<file path="config.mk">
export PLATFORM = ihp-sg13g2
export DESIGN_NAME = fmul_rr_scheduler
export DESIGN_NICKNAME = d
export VERILOG_FILES = /design/src/rtl/fmul_sched_pkg.sv /design/src/rtl/fmul_rr_scheduler_rr_grant.sv /design/src/rtl/fmul_rr_scheduler.sv
export SDC_FILE = /design/constraint.sdc
export NUM_CORES = 1
export LEC_CHECK = 0
export BUFFER_PORTS_ARGS = -buffer_cell sg13g2_buf_2
export CAP_MARGIN = 25
export CELL_PAD_IN_SITES_DETAIL_PLACEMENT = 1
export CELL_PAD_IN_SITES_GLOBAL_PLACEMENT = 2
export CORE_MARGIN = 20
export CORE_UTILIZATION = 25
export DETAILED_ROUTE_END_ITERATION = 10
export GPL_ROUTABILITY_DRIVEN = 1
export HOLD_SLACK_MARGIN = 0.15
export MAX_ROUTING_LAYER = Metal4
export PLACE_DENSITY = 0.75
export REMOVE_ABC_BUFFERS = 1
export SLEW_MARGIN = 20
export SYNTH_ARGS = -nofsm -noshare
export SYNTH_HDL_FRONTEND = slang
export SYNTH_SLANG_ARGS = --single-unit
</file>
<file path="constraint.sdc">
create_clock -name clk -period 1.35 [get_ports clk]
set_input_delay 0 -clock clk [delete_from_list [all_inputs] [get_ports clk]]
set_output_delay 0 -clock clk [all_outputs]
set_load 0.005 [all_outputs]
</file>
<file path="src/rtl/fmul_sched_pkg.sv">
// Shared types and constants for the float_mult round-robin scheduler.
// Optional watchdog: define FMUL_SCHED_TIMEOUT_EN.
package fmul_sched_pkg;

  typedef enum logic [2:0] {
    S_IDLE   = 3'd0,
    S_ISSUE  = 3'd1,
    S_SETTLE = 3'd2,
    S_WAIT   = 3'd3,
    S_RESP   = 3'd4
  } state_t;

  localparam logic FMT_FP16 = 1'b0;
  localparam logic FMT_FP32 = 1'b1;

  localparam logic [31:0] NAN_32 = 32'h7FFF_FFFF;
  localparam logic [15:0] NAN_16 = 16'h7FFF;

  function automatic int id_w(input int n);
    return (n <= 2) ? 1 : $clog2(n);
  endfunction

endpackage

</file>
<file path="src/rtl/fmul_rr_scheduler_rr_grant.sv">
// Rotate-priority one-hot grant: first requester at or after ptr wins.
// Pure combinational; the caller owns the pointer register.
module rr_grant #(
  parameter int N  = 4,
  parameter int IW = 2
) (
  input  logic [N-1:0]  req,
  input  logic [IW-1:0] ptr,
  output logic [N-1:0]  gnt,
  output logic [IW-1:0] gnt_id,
  output logic          any
);

  logic [IW-1:0] idx;

  always_comb begin
    gnt    = '0;
    gnt_id = '0;
    any    = 1'b0;
    idx    = '0;
    for (int k = 0; k < N; k++) begin
      idx = IW'((int'(ptr) + k) % N);
      if (!any && req[idx]) begin
        any      = 1'b1;
        gnt[idx] = 1'b1;
        gnt_id   = idx;
      end
    end
  end

endmodule

</file>
<file path="src/rtl/fmul_rr_scheduler.sv">
// Shares one float_mult among NUM_REQ requesters, one op in flight.
// Define FMUL_SCHED_TIMEOUT_EN to add a WAIT-state watchdog.
module fmul_rr_scheduler
  import fmul_sched_pkg::*;
#(
  parameter int NUM_REQ     = 4,
  parameter int SETTLE_CYC  = 3,
  parameter int TIMEOUT_CYC = 64
) (
  input  logic                   clk,
  input  logic                   rst,
  input  logic [NUM_REQ-1:0]     req_valid,
  input  logic [NUM_REQ-1:0]     req_type,
  input  logic [NUM_REQ*32-1:0]  req_a,
  input  logic [NUM_REQ*32-1:0]  req_b,
  output logic [NUM_REQ-1:0]     req_ready,
  output logic                   resp_valid,
  output logic [2:0]             resp_id,
  output logic [31:0]            resp_data,
  output logic                   resp_ovf,
  output logic                   resp_err,
  output logic                   mul_valid,
  output logic                   mul_type,
  output logic [31:0]            mul_in1_32,
  output logic [31:0]            mul_in2_32,
  output logic [15:0]            mul_in1_16,
  output logic [15:0]            mul_in2_16,
  input  logic                   mul_ready,
  input  logic [31:0]            mul_out_32,
  input  logic [15:0]            mul_out_16,
  input  logic                   mul_ovf,
  input  logic                   mul_err
);

  localparam int IW = id_w(NUM_REQ);

  state_t state_q, state_d;

  logic [IW-1:0]    ptr_q;
  logic [IW-1:0]    id_q;
  logic             type_q;
  logic [31:0]      a_q, b_q;
  logic [7:0]       set_cnt_q;
  logic [2:0]       rid_q;
  logic [31:0]      rdata_q;
  logic             rovf_q, rerr_q;

  logic [NUM_REQ-1:0] gnt;
  logic [IW-1:0]      gnt_id;
  logic               any_gnt;
  logic               accept;
  logic               cap;
  logic               sel_type;
  logic [31:0]        sel_a, sel_b;
  logic               busy;

  rr_grant #(
    .N  (NUM_REQ),
    .IW (IW)
  ) u_grant (
    .req    (req_valid),
    .ptr    (ptr_q),
    .gnt    (gnt),
    .gnt_id (gnt_id),
    .any    (any_gnt)
  );

  assign accept = (state_q == S_IDLE) && !rst
                && mul_ready && any_gnt;

  assign req_ready = accept ? gnt : '0;

  always_comb begin
    sel_type = 1'b0;
    sel_a    = '0;
    sel_b    = '0;
    for (int i = 0; i < NUM_REQ; i++) begin
      if (gnt[i]) begin
        sel_type = req_type[i];
        sel_a    = req_a[32*i +: 32];
        sel_b    = req_b[32*i +: 32];
      end
    end
  end

`ifdef FMUL_SCHED_TIMEOUT_EN
  logic [15:0] tmo_q;
  logic        tmo_fire;

  assign tmo_fire = (state_q == S_WAIT) && !mul_ready
                  && (tmo_q >= 16'(TIMEOUT_CYC - 1));

  always_ff @(posedge clk) begin
    if (rst) begin
      tmo_q <= '0;
    end else if (accept) begin
      tmo_q <= '0;
    end else if (state_q != S_IDLE) begin
      tmo_q <= tmo_q + 16'd1;
    end
  end
`endif

  always_comb begin
    state_d = state_q;
    unique case (state_q)
      S_IDLE:   if (accept) state_d = S_ISSUE;
      S_ISSUE:  state_d = S_SETTLE;
      S_SETTLE: begin
        if (set_cnt_q == 8'(SETTLE_CYC - 1))
          state_d = S_WAIT;
      end
      S_WAIT: begin
`ifdef FMUL_SCHED_TIMEOUT_EN
        if (mul_ready || tmo_fire) state_d = S_RESP;
`else
        if (mul_ready) state_d = S_RESP;
`endif
      end
      S_RESP:   state_d = S_IDLE;
      default:  state_d = S_IDLE;
    endcase
  end

  assign cap = (state_q == S_WAIT) && (state_d == S_RESP);

  always_ff @(posedge clk) begin
    if (rst) begin
      state_q   <= S_IDLE;
      ptr_q     <= '0;
      id_q      <= '0;
      type_q    <= 1'b0;
      a_q       <= '0;
      b_q       <= '0;
      set_cnt_q <= '0;
      rid_q     <= '0;
      rdata_q   <= '0;
      rovf_q    <= 1'b0;
      rerr_q    <= 1'b0;
    end else begin
      state_q <= state_d;
      if (accept) begin
        id_q   <= gnt_id;
        type_q <= sel_type;
        a_q    <= sel_a;
        b_q    <= sel_b;
        ptr_q  <= (gnt_id == IW'(NUM_REQ - 1)) ? '0
                : gnt_id + IW'(1);
      end
      if (state_q == S_SETTLE)
        set_cnt_q <= set_cnt_q + 8'd1;
      else
        set_cnt_q <= '0;
      if (cap) begin
        rid_q <= 3'(id_q);
`ifdef FMUL_SCHED_TIMEOUT_EN
        if (tmo_fire) begin
          rdata_q <= (type_q == FMT_FP32) ? NAN_32
                   : {16'h0, NAN_16};
          rovf_q  <= 1'b0;
          rerr_q  <= 1'b1;
        end else begin
          rdata_q <= (type_q == FMT_FP32) ? mul_out_32
                   : {16'h0, mul_out_16};
          rovf_q  <= mul_ovf;
          rerr_q  <= mul_err;
        end
`else
        rdata_q <= (type_q == FMT_FP32) ? mul_out_32
                 : {16'h0, mul_out_16};
        rovf_q  <= mul_ovf;
        rerr_q  <= mul_err;
`endif
      end
    end
  end

  // operands only reach the multiplier while an op is in flight
  assign busy = (state_q != S_IDLE);

  assign mul_valid  = (state_q == S_ISSUE);
  assign mul_type   = busy & type_q;
  assign mul_in1_32 = (busy && type_q == FMT_FP32) ? a_q : '0;
  assign mul_in2_32 = (busy && type_q == FMT_FP32) ? b_q : '0;
  assign mul_in1_16 = (busy && type_q == FMT_FP16) ? a_q[15:0] : '0;
  assign mul_in2_16 = (busy && type_q == FMT_FP16) ? b_q[15:0] : '0;

  assign resp_valid = (state_q == S_RESP);
  assign resp_id    = rid_q;
  assign resp_data  = rdata_q;
  assign resp_ovf   = rovf_q;
  assign resp_err   = rerr_q;

endmodule

</file>
==> summary.md, run 1 <==
| Metric | Value |
|---|---|
| Final-report setup violation count | 3 |
| DIE AREA | 0.08340 mm² |
| Top post-synthesis cells by count | nand2_1 (163), a221oi_1 (131), dfrbpq_1 (116) |
| Peak VDD IR | 15.86 mV |
| Crit-path cells | buf_8 -> nand2b_1 -> a21o_2 -> buf_8 -> buf_1 -> buf_4 -> a21o_1 -> a221oi_1 -> o21ai_1 |
| Input/output buffers | 455 |
| Dominant cells by area after synthesis | dfrbpq_1 (37%), a221oi_1 (12%), nand2_1 (7.6%) |
| Number of global-route vias before repair | 13.73k |
| # clock sinks | 116 |
| Initial antenna violation count | 1 |
| Post-DRT Antenna Nets | 0 |
| Tmin final | 1.355 ns |
| H-tree Lvls | 5 |
| GRT Total Usage | 16.98% |
| Xor-xnor portion of the synthesized cell area | 0.6566% |
| Crit path DAT | 1.60 ns |
| RSZ-0062 raised after global routing | true |
| Period utilization | 100.4% |
| GR Overflow Total | 0 |
| Die width | 288.8 µm |
| Post-Route Utilization | 47.33% |
| Lkg Pwr | 2.047 µW |
| Worst-Margin Slew | 0.3327 ns |
| Fmax achieved | 738.1 MHz |
| Largest net degree at the start of global routing | 17 |
| Drt pass-1 iters | 4 |
| Worst-path fanout max | 8 |
| Num tapcells | 0 |
| Metal2 wire length | 39.83 mm |
| Die Ht | 288.8 µm |
| Setup TNS | -0.007901 ns |
| Most used cell, CP | buf_8 |
| Worst-Skew Late Latency | 0.37 ns |
| Status | finished, violations left |
| Main combinational cell family by area after synthesis | compound AO/OA/AOI/OAI gates |
| Area occupied by multi-input gates | 0.008395 mm² |
| Final GP Congestion | 0.7992 |
| Final wirelength | 80.31 mm |
| Crit path capture type | flip-flop |
| Netlist Area Pre-Place | 0.01548 mm² |
| I/O Pins | 457 |
| CTS tree | built |
| WL per Instance | 36.72 µm |
| Post-synthesis mux area share | 1.876% |
| CORE AREA | 0.06097 mm² |
| Unique masters post-synth | 29 |
| Max Slew Vio Count | 0 |
| Vias | 12.99k |
| Max-cap violations | 0 |
| Routed Metal3 length | 35.22 mm |
| NumNets Final | 2493 |
| Global-route wire length before repair | 114.3 mm |
| Share of layout cells above drive strength 1 | 29.55% |
| Yosys warns | 1 |
| Mapped Cells | 1102 |
| Simple-gate share of the synthesized area | 23.64% |
| Rel. slew slack | 86.73% |
| Clock Skew | 0.006004 ns |
| Seq/Total Area, Yosys | 36.72% |
| Synthesized flop and latch total | 116 |
| Compound-Gate Fraction of Synth Area | 27.87% |
| Cell with the most instances after synthesis | nand2_1 |
| CTS max path bufs | 3 |
| Placed insts | 1786 |
| CP Launch Type | flip-flop |
| Hold slack | 0.1997 ns |
| Max-fanout violation count | 1 |
| Area growth from synthesis to layout | 86.48% |
| P per Cell Area | 436.6 mW/mm² |
| Failing checks | max-fanout violations, negative setup slack |
| Metal4 wire length | 5.259 mm |
| Final Hold Fails | 0 |
| Final setup margin | -0.004920 ns |
| Slowest-stage cell, CP | dfrbpq_2 |
| Post-synth top area cell | dfrbpq_1 |
| # DRC | 0 |
| Crit path required time | 1.60 ns |
| Via density | 5.940 |
| 1st-iter DRT viols | 983 |
| CTS clock-pin slew for the worst setup and hold paths | 0.03 ns |
| Power, Total | 12600 µW |
| Total CTS buffers | 49 |
| Sequential Area | 0.005694 mm² |
| Crit-path max cell delay | 0.20 ns |
| CP Class | reg -> reg |
| Fillers | 4343 |
| Min-Delay Path Class | in -> reg |
| Avg Inst Size Synth | 14.04 µm² |
| Ys flop type | dfrbpq_1 |
| Initial Util | 25.38% |
| Post-synth top area share | 36.72% |
| Clock root buffer | buf_8 |
| DP HPWL | 54.52 mm |
| Non-Filler Instances | 2187 |
| # rows | 65 |
critical path: cells and delay by family (launching register included):
family | cells | cell delay, ns
AO/OA/AOI/OAI | 4 | 0.53
buffers and inverters | 4 | 0.41
flip-flops | 1 | 0.20
AND/OR/NAND/NOR | 1 | 0.10
sequential cells by signal, summed over array words and instances (netlist names):
register	cells
a_q	32
b_q	32
resp_data	32
set_cnt_q	8
state_q	3
id_q	2
ptr_q	2
resp_id	2
resp_err	1
resp_ovf	1
type_q	1
per-stage QoR:
step	setup slack (ns)	instance area, µm²
2_1_floorplan	-3.245	14940
3_3_place_gp	0.02542	21540
3_5_place_dp	-0.004285	21560
4_1_cts	0.0007898	28600
5_1_grt	-0.09459	28860
6_report	-0.004920	28860
path summary, 6_finish.rpt:
path / startpoint / endpoint / slack, ns / cells after the start
setup / recovery: ptr_q[1] / a_q[3] / -0.005 / 9
hold / removal: mul_out_32[28] / resp_data[28] / 0.20 / 4
setup reg to reg: ptr_q[1] / a_q[3] / -0.005 / 9
hold reg to reg: id_q[1] / id_q[1] / 0.29 / 2
what timing repair did:
item / 4_1_cts / 5_1_grt
hold buffers: 322 / 0
pin swaps: 4 / 17
setup buffers: 12 / 6
setup endpoints to repair: 90 / 133
gates resized for setup: 27 / 50
endpoints found under the hold margin: 108 / 0
cell type report:
| cell class | count | area share, % |
|---|---|---|
| diodes | 1 | 0.01886 |
| clock buffers | 49 | 5.212 |
| tie cells | 117 | 2.942 |
| repair buffers | 1050 | 42.60 |
| flip-flops and latches | 116 | 19.73 |
| multi-input cells | 834 | 29.09 |
| inverters | 8 | 0.1823 |
| clock inverters | 12 | 0.2263 |
cell usage in the layout, fill, tap and decap left out, types with 27 or more instances in the layout:
master         synthesis  routed
nand3_1               88      88
buf_8                  8      69
a221oi_1             131     131
tiehi                  1     116
buf_4                 19      27
dlygate4sd3_1          0     322
and2_1                99      99
buf_2                 38     512
nor2_1                52      47
o21ai_1               73      73
nand2_1              163     163
dfrbpq_1             116     110
a21o_1                69      67
buf_1                 77     152
a21oi_1               93      93
power breakdown:
part	switching [µW]	internal, µW
registers	112	4920
clock network	1510	3530
logic	1140	1390
total	2760	9840
layer usage:
metal | up-vias | share of wire, % | track usage, %
Metal5 | - | 0 | -
Metal1 | 6132 | - | -
Metal2 | 6297 | 50 | 29.46
Metal4 | 0 | 6.5 | 1.641
Metal3 | 561 | 44 | 19.21
logic make-up (layout without fill, tap and decap cells):
kind of cell,Yosys count,after routing
multiplexers,16,16
buffers and inverters,150,1119
XOR/XNOR,7,7
AO/OA/AOI/OAI,368,368
other,2,118
flip-flops,116,116
AND/OR/NAND/NOR,443,443
No activity file was read; power rests on OpenSTA's default activity.
==> inputs of run 2 (changes only) <==
--- a/config.mk
+++ b/config.mk
@@ -5,8 +5,8 @@
 export SDC_FILE = /design/constraint.sdc
 export NUM_CORES = 1
 export LEC_CHECK = 0
+export ABC_AREA = 1
 export BUFFER_PORTS_ARGS = -buffer_cell sg13g2_buf_2
-export CAP_MARGIN = 25
 export CELL_PAD_IN_SITES_DETAIL_PLACEMENT = 1
 export CELL_PAD_IN_SITES_GLOBAL_PLACEMENT = 2
 export CORE_MARGIN = 20
@@ -15,7 +15,7 @@
 export GPL_ROUTABILITY_DRIVEN = 1
 export HOLD_SLACK_MARGIN = 0.15
 export MAX_ROUTING_LAYER = Metal4
-export PLACE_DENSITY = 0.75
+export PLACE_DENSITY = 0.74
 export REMOVE_ABC_BUFFERS = 1
 export SLEW_MARGIN = 20
 export SYNTH_ARGS = -nofsm -noshare
==> run 2 against run 1 <==
The flow still finishes with violations (max-fanout violations, negative setup slack). Largest cell class unchanged. Sequential share of layout area decreased by 1.2 points. Via count decreased by 7.3%. Count of clock-buffer cells in the layout did not move. Synthesized cell count grew 10%. Critical endpoint is now b_q[23]. Fmax down 21%. Register-to-register slack worse by 0.36 ns. Critical path depth rose by 8. Critical path type unchanged. Worst hold slack got worse by 0.018 ns. Worst setup slack got worse by 0.36 ns.
==> summary.md, run 2 <==
| Metric | Value |
|---|---|
| Highest-count cells in the layout ignoring fill and taps | buf_2 (487), dlygate4sd3_1 (315), nand2_2 (179) |
| Clock root buffer | buf_8 |
| Initial antenna violation count | 0 (-1) |
| Placed Area | 0.02231 mm² (+3.5%) |
| 1st-iter DRT viols | 676 (-31%) |
| CTS clock-pin slew for the worst setup and hold paths | 0.03 ns (about the same) |
| Fin area | 0.03070 mm² (+6.4%) |
| Slowest-stage cell, CP | dfrbpq_2 |
| Max-fanout violation count | 1 (unchanged) |
| Crit path DAT | 1.97 ns (+0.37 ns) |
| R2r setup slk | -0.36 ns (-0.36 ns) |
| NumNets Final | 2616 (+4.9%) |
| Die Ht | 297.2 µm (+2.9%) |
| Netlist Area Pre-Place | 0.01654 mm² (+6.9%) |
| Via density | 5.214 (-12%) |
| Largest delay share family, worst path | simple AND/OR/NAND/NOR gates |
| Post-synth top area cell | dfrbpq_1 |
| Routing usage on Metal4 | 1.188% (-0.45 points) |
| Failing checks | max-fanout violations, negative setup slack |
| WP depth | 17 (+8) |
| GRT Total Usage | 14.96% (-2.0 points) |
| Worst flop-to-flop path endpoint | b_q[23] |
| Metal2 Track Usage GR | 27.09% (-2.4 points) |
| Dominant cells by area after synthesis | dfrbpq_1 (34%), nand2_2 (10%), nor2b_2 (7.8%) |
| Peak VDD IR | 21.62 mV (+36%) |
| Initial Util | 25.43% (+0.049 points) |
| R2R cell count | 17 (+8) |
| Die width | 297.2 µm (+2.9%) |
| WP buf/inv | 6 (+2) |
| # rows | 67 (+3.1%) |
| Critical Path Source | ptr_q[0] |
| Lkg Pwr | 2.220 µW (+8.5%) |
| Worst-Skew Late Latency | 0.37 ns (about the same) |
| Crit-path cells | buf_1 -> nand2_2 -> nand2_2 -> nand2_2 -> nand2_2 -> nor2_2 -> buf_1 -> nand3_1 -> buf_8 -> buf_16 -> buf_1 -> buf_16 -> a21oi_1 -> nor2_2 -> nand2_1 -> nand2_2 -> nand2_2 |
| Cell with the most instances after synthesis | nand2_2 |
| Most used cell, CP | nand2_2 |
| Min-Delay Path Class | in -> reg |
| Crit path capture type | flip-flop |
| DP HPWL | 50.22 mm (-7.9%) |
| Avg Inst Size Synth | 13.65 µm² (-2.8%) |
| H-tree Lvls | 5 (unchanged) |
| Unique masters post-synth | 26 (-10%) |
| Tmin final | 1.715 ns (+0.3600 ns) |
| R2R Path Start | ptr_q[0] |
| Status | finished, violations left |
| Worst setup path end | b_q[23] |
| Number of global-route vias before repair | 13.29k (-3.3%) |
| DIE AREA | 0.08833 mm² (+5.9%) |
| Final GP Congestion | 0.7824 (-2.1%) |
| Grt Metal3 use | 16.25% (-3.0 points) |
| Final Hold Fails | 0 (unchanged) |
| CP Launch Type | flip-flop |
| Input/output buffers | 455 (unchanged) |
| Max-cap violations | 0 (unchanged) |
| Mapped Cells | 1212 (+10%) |
| Ys flop type | dfrbpq_1 |
| Seq/Total Area, Yosys | 34.36% (-2.4 points) |
| P per Cell Area | 482.0 mW/mm² (+10%) |
| GRT Max-Usage Layer | Metal2 |
| CTS max path bufs | 3 (unchanged) |
| CTS tree | built |
| Worst-path fanout max | 7 (-1) |
| I/O Pins | 457 (unchanged) |
| Post-synth top area share | 34.36% (-2.4 points) |
| GR Overflow Total | 0 (unchanged) |
| CP Class | reg -> reg |
| WL per Instance | 32.45 µm (-12%) |
| Final setup margin | -0.3649 ns (-0.3600 ns) |
| Drt pass-1 iters | 4 (unchanged) |
| Power, Total | 14800 µW (+17%) |
| Share of layout cells above drive strength 1 | 46.77% (+17 points) |
| Num tapcells | 0 (unchanged) |
| RSZ-0062 raised after global routing | true |
| CORE AREA | 0.06504 mm² (+6.7%) |
| Final-report setup violation count | 71 (+68) |
| Global-route wire length before repair | 107.3 mm (-6.1%) |
| Final wirelength | 74.92 mm (-6.7%) |
| Fmax achieved | 583.1 MHz (-21%) |
| Most common cell after layout, fill and taps aside | buf_2 |
| Vias | 12.04k (-7.3%) |
| Synthesized flop and latch total | 116 (unchanged) |
| Total CTS buffers | 49 (unchanged) |
| Clock Skew | 0.007272 ns (+0.001268 ns) |
| Top post-synthesis cells by count | nand2_2 (152), a21oi_1 (128), dfrbpq_1 (116) |
| Area growth from synthesis to layout | 85.65% |
| Post-DRT Antenna Nets | 0 (unchanged) |
| Rel. slew slack | 90.76% (+4.0 points) |
| Period utilization | 127.0% (+27 points) |
| Crit-path max cell delay | 0.22 ns (+0.02 ns) |
| Post-Route Utilization | 47.21% (-0.12 points) |
| Max Slew Vio Count | 0 (unchanged) |
| Worst-Margin Slew | 0.2316 ns (-0.1010 ns) |
| Crit path required time | 1.61 ns (about the same) |
| Largest net degree at the start of global routing | 17 (unchanged) |
| # clock sinks | 116 (unchanged) |
| Yosys warns | 1 (unchanged) |
| # DRC | 0 (unchanged) |
| Ant. Diodes | 0 (-1) |
run 2: layout make-up:
type	count	area, µm²
tie cells	117	849.1
multi-input cells	917	9259
flip-flops and latches	116	5690
fillers	4610	34330
clock inverters	12	65.32
repair buffers	1007	12810
clock buffers	49	1504
inverters	91	522.5
run 2: kinds of logic after synthesis:
family | share of synthesized area (%)
other | 0.08777
flip-flops | 34.36
AND/OR/NAND/NOR | 43.54
XOR/XNOR | 0.08777
AO/OA/AOI/OAI | 9.885
buffers and inverters | 12.04
run 2: routing by layer:
metal   vias up  wire length, µm  share of wire, %
Metal5        -                0                 0
Metal1     5986                -                 -
Metal4        0             3494               4.7
Metal2     5720            40110                54
Metal3      332            31320                42
run 2: tightest hold or removal path: stages:
cell and delay (ns):
dlygate4sd3_1 0.36, buf_2 0.07, nand3_1 0.04, nand2_1 0.04
run 2: metrics by stage:
stage               hold slack (ns)  instances  TNS (ns)  setup WS (ns)
detailed placement           0.1745       1890    -20.79        -0.3677
global route                 0.1607       2309    -31.64        -0.5037
CTS                          0.1501       2300    -18.13        -0.3085
floorplan                   0.05272       1241   -260.89         -3.321
global placement             0.1698       1890    -17.74        -0.3251
finish                       0.1814       2309    -20.54        -0.3649
run 2: repair_timing:
| item | in CTS | in global routing |
|---|---|---|
| hold buffers | 315 | 0 |
| gates resized for setup | 103 | 102 |
| hold endpoints to repair | 106 | 0 |
| setup buffers | 35 | 14 |
| pin swaps | 13 | 32 |
| setup endpoints to repair | 161 | 187 |
run 2: worst min-delay path by stage:
stage,startpoint,end,slack [ns],cells past startpoint
finish,mul_out_32[28],resp_data[28],0.18,4
global route,mul_out_32[17],resp_data[17],0.16,4
CTS,mul_out_32[17],resp_data[17],0.15,4
detailed placement,rst,id_q[0],0.17,2
global placement,mul_out_32[21],resp_data[21],0.17,3
floorplan,rst,id_q[0],0.05,1
run 2: report_power, final:
group,switching [µW],total (µW),internal (µW)
registers,111,5170,5060
clock network,1490,5030,3530
logic,2070,4600,2530
total,3670,14800,11100
==> inputs of run 3 (changes only) <==
--- a/config.mk
+++ b/config.mk
@@ -15,9 +15,8 @@
 export GPL_ROUTABILITY_DRIVEN = 1
 export HOLD_SLACK_MARGIN = 0.15
 export MAX_ROUTING_LAYER = Metal4
-export PLACE_DENSITY = 0.74
+export PLACE_DENSITY = 0.77
 export REMOVE_ABC_BUFFERS = 1
-export SLEW_MARGIN = 20
 export SYNTH_ARGS = -nofsm -noshare
 export SYNTH_HDL_FRONTEND = slang
 export SYNTH_SLANG_ARGS = --single-unit
==> constraint.sdc (replaced) <==
create_clock -name clk -period 1.38 [get_ports clk]
set_input_delay 0 -clock clk [delete_from_list [all_inputs] [get_ports clk]]
set_output_delay 0 -clock clk [all_outputs]
set_load 0.005 [all_outputs]
==> run 3 against run 2 <==
The run still ends with max-fanout violations, negative setup slack unresolved. Clock skew grew 0.00080 ns. Worst setup slack gained 0.039 ns. Critical path depth is the same. Sequential share of layout area shrank 0.44 points.
==> summary.md, run 3 (synthesis gave the netlist of run 2 again) <==
| Metric | Value |
|---|---|
| Final GP Congestion | 0.7863 (+0.50%) |
| Hold slack | 0.1840 ns (+0.002602 ns) |
| Most common cell after layout, fill and taps aside | buf_2 |
| H-tree Lvls | 5 (unchanged) |
| Post-DRT Antenna Nets | 0 (unchanged) |
| Metal4 wire length | 4.571 mm (+31%) |
| Max-fanout violation count | 1 (unchanged) |
| CTS tree | built |
| Routed Metal3 length | 31.80 mm (+1.5%) |
| Num tapcells | 0 (unchanged) |
| Crit path capture type | flip-flop |
| Final setup margin | -0.3259 ns (+0.03899 ns) |
| Top Layer Used | Metal4 |
| Number of global-route vias before repair | 13.35k (+0.50%) |
| WL per Instance | 34.03 µm (+4.9%) |
| R2R cell count | 17 (unchanged) |
| Final Hold Fails | 0 (unchanged) |
| CP Launch Type | flip-flop |
| CORE AREA | 0.06504 mm² (unchanged) |
| P per Cell Area | 479.1 mW/mm² (-0.61%) |
| Input/output buffers | 455 (unchanged) |
| Fmax achieved | 586.2 MHz (+0.53%) |
| CTS max path bufs | 3 (unchanged) |
| Non-Filler Instances | 2306 (-0.13%) |
| # rows | 67 (unchanged) |
| NumNets Final | 2613 (-0.11%) |
| Clock root buffer | buf_8 |
| CTS clock-pin slew for the worst setup and hold paths | 0.03 ns (about the same) |
| Final wirelength | 78.47 mm (+4.7%) |
| Status | finished, violations left |
| Initial Util | 25.43% (unchanged) |
| R2R Path Start | ptr_q[0] |
| Area growth from synthesis to layout | 90.01% |
| R2r setup slk | -0.33 ns (+0.04 ns) |
| Min-Delay Path Class | in -> reg |
| Failing checks | max-fanout violations, negative setup slack |
| 1st-iter DRT viols | 803 (+19%) |
| Max-cap violations | 0 (unchanged) |
| Metal2 wire length | 42.10 mm (+5.0%) |
| Period utilization | 123.6% (-3.4 points) |
| Share of layout cells above drive strength 1 | 48.79% (+2.0 points) |
| Placed insts | 1881 (-0.48%) |
| Lkg Pwr | 2.197 µW (-1.0%) |
| GR Overflow Total | 0 (unchanged) |
| Ant. Diodes | 0 (unchanged) |
| DIE AREA | 0.08833 mm² (unchanged) |
| Largest net degree at the start of global routing | 17 (unchanged) |
| Setup TNS | -19.72 ns (+0.8162 ns) |
| # DRC | 0 (unchanged) |
| Placed Area | 0.02229 mm² (about the same) |
| Final-report setup violation count | 70 (-1.4%) |
| DP HPWL | 49.44 mm (-1.6%) |
| CP Class | reg -> reg |
| RSZ-0062 raised after global routing | true |
| Via density | 5.390 (+3.4%) |
| Peak VDD IR | 12.59 mV (-42%) |
| Initial antenna violation count | 0 (unchanged) |
| Global-route wire length before repair | 111.5 mm (+3.9%) |
| Clock Skew | 0.008069 ns (+0.0007973 ns) |
| Drt pass-1 iters | 4 (unchanged) |
| WHS Path Cells | 4 (unchanged) |
| Worst Hold End | resp_data[20] |
| Die Ht | 297.2 µm (unchanged) |
| Max Slew Vio Count | 0 (unchanged) |
| GRT Total Usage | 15.55% (+0.59 points) |
| Fin area | 0.03142 mm² (+2.3%) |
| Total CTS buffers | 49 (unchanged) |
| Die width | 297.2 µm (unchanged) |
| Worst-path fanout max | 5 (-2) |
| Vias | 12.43k (+3.3%) |
| Highest-count cells in the layout ignoring fill and taps | buf_2 (490), dlygate4sd3_1 (313), nand2_2 (199) |
| Hold Crit Start | mul_out_32[20] |
| Tmin final | 1.706 ns (-0.008993 ns) |
| I/O Pins | 457 (unchanged) |
| # clock sinks | 116 (unchanged) |
| Crit path DAT | 1.96 ns (about the same) |
| Crit path required time | 1.64 ns (+0.03 ns) |
| Rel. slew slack | 90.69% (about the same) |
| Worst flop-to-flop path endpoint | b_q[26] |
| Worst-Margin Slew | 0.2335 ns (+0.001881 ns) |
| Worst-Skew Late Latency | 0.37 ns (about the same) |
==> run 3: layout make-up <==
class	count	area (µm²)
Fill cell	4575	33610
Sequential cell	116	5685
Tie cell	117	849.1
Clock inverter	12	65.32
Multi-Input combinational cell	917	9333
Timing Repair Buffer	1004	13460
Inverter	91	524.4
Clock buffer	49	1504
==> run 3: critical path, stage by stage (launching register included) <==
cell,delay (ns)
dfrbpq_2,0.21
buf_8,0.09
xnor2_1,0.12
nand2_2,0.05
nand2_2,0.11
buf_2,0.12
nand2_2,0.04
nand2_2,0.07
nand2_2,0.05
nand3_1,0.12
buf_8,0.12
buf_4,0.08
buf_8,0.07
buf_16,0.07
buf_16,0.07
a21oi_2,0.06
nor2b_2,0.12
nor2_2,0.04
==> run 3: metrics by stage <==
step / setup WS [ns] / power, µW / util (%)
4_1_cts: -0.3001 / 14840 / 47.56
3_5_place_dp: -0.2862 / 8292 / 34.28
6_report: -0.3259 / 15050 / 48.32
5_1_grt: -0.4721 / 15650 / 48.32
3_3_place_gp: -0.2300 / 8240 / 34.28
2_1_floorplan: -3.291 / 6815 / -
==> run 3: where the power goes <==
group / internal (µW) / switching, µW
combinational: 2890 / 2170
clock: 3460 / 1470
sequential: 4950 / 105
total: 11300 / 3750
==> run 3: what timing repair did <==
action | 4_1_cts | 5_1_grt
hold buffers | 314 | 0
setup buffers | 49 | 19
gates resized for setup | 169 | 120
hold endpoints to repair | 107 | 0
pin swaps | 53 | 91
endpoints found under the setup margin | 112 | 171
==> run 3: how the worst max path moves through the flow <==
| stage | from | cells after the start | end | slack [ns] |
|---|---|---|---|---|
| 2_1_floorplan | rst | 7 | a_q[10] | -3.29 |
| 3_3_place_gp | ptr_q[0] | 15 | a_q[9] | -0.23 |
| 3_5_place_dp | ptr_q[0] | 15 | a_q[9] | -0.29 |
| 4_1_cts | ptr_q[0] | 13 | req_ready[3] | -0.30 |
| 5_1_grt | ptr_q[0] | 13 | req_ready[0] | -0.47 |
| 6_report | ptr_q[0] | 17 | b_q[26] | -0.33 |
==> run 3: layer usage <==
layer / GRT usage [%] / vias up
Metal5: - / -
Metal4: 1.449 / 0
Metal3: 16.31 / 452
Metal2: 28.68 / 6000
Metal1: - / 5978
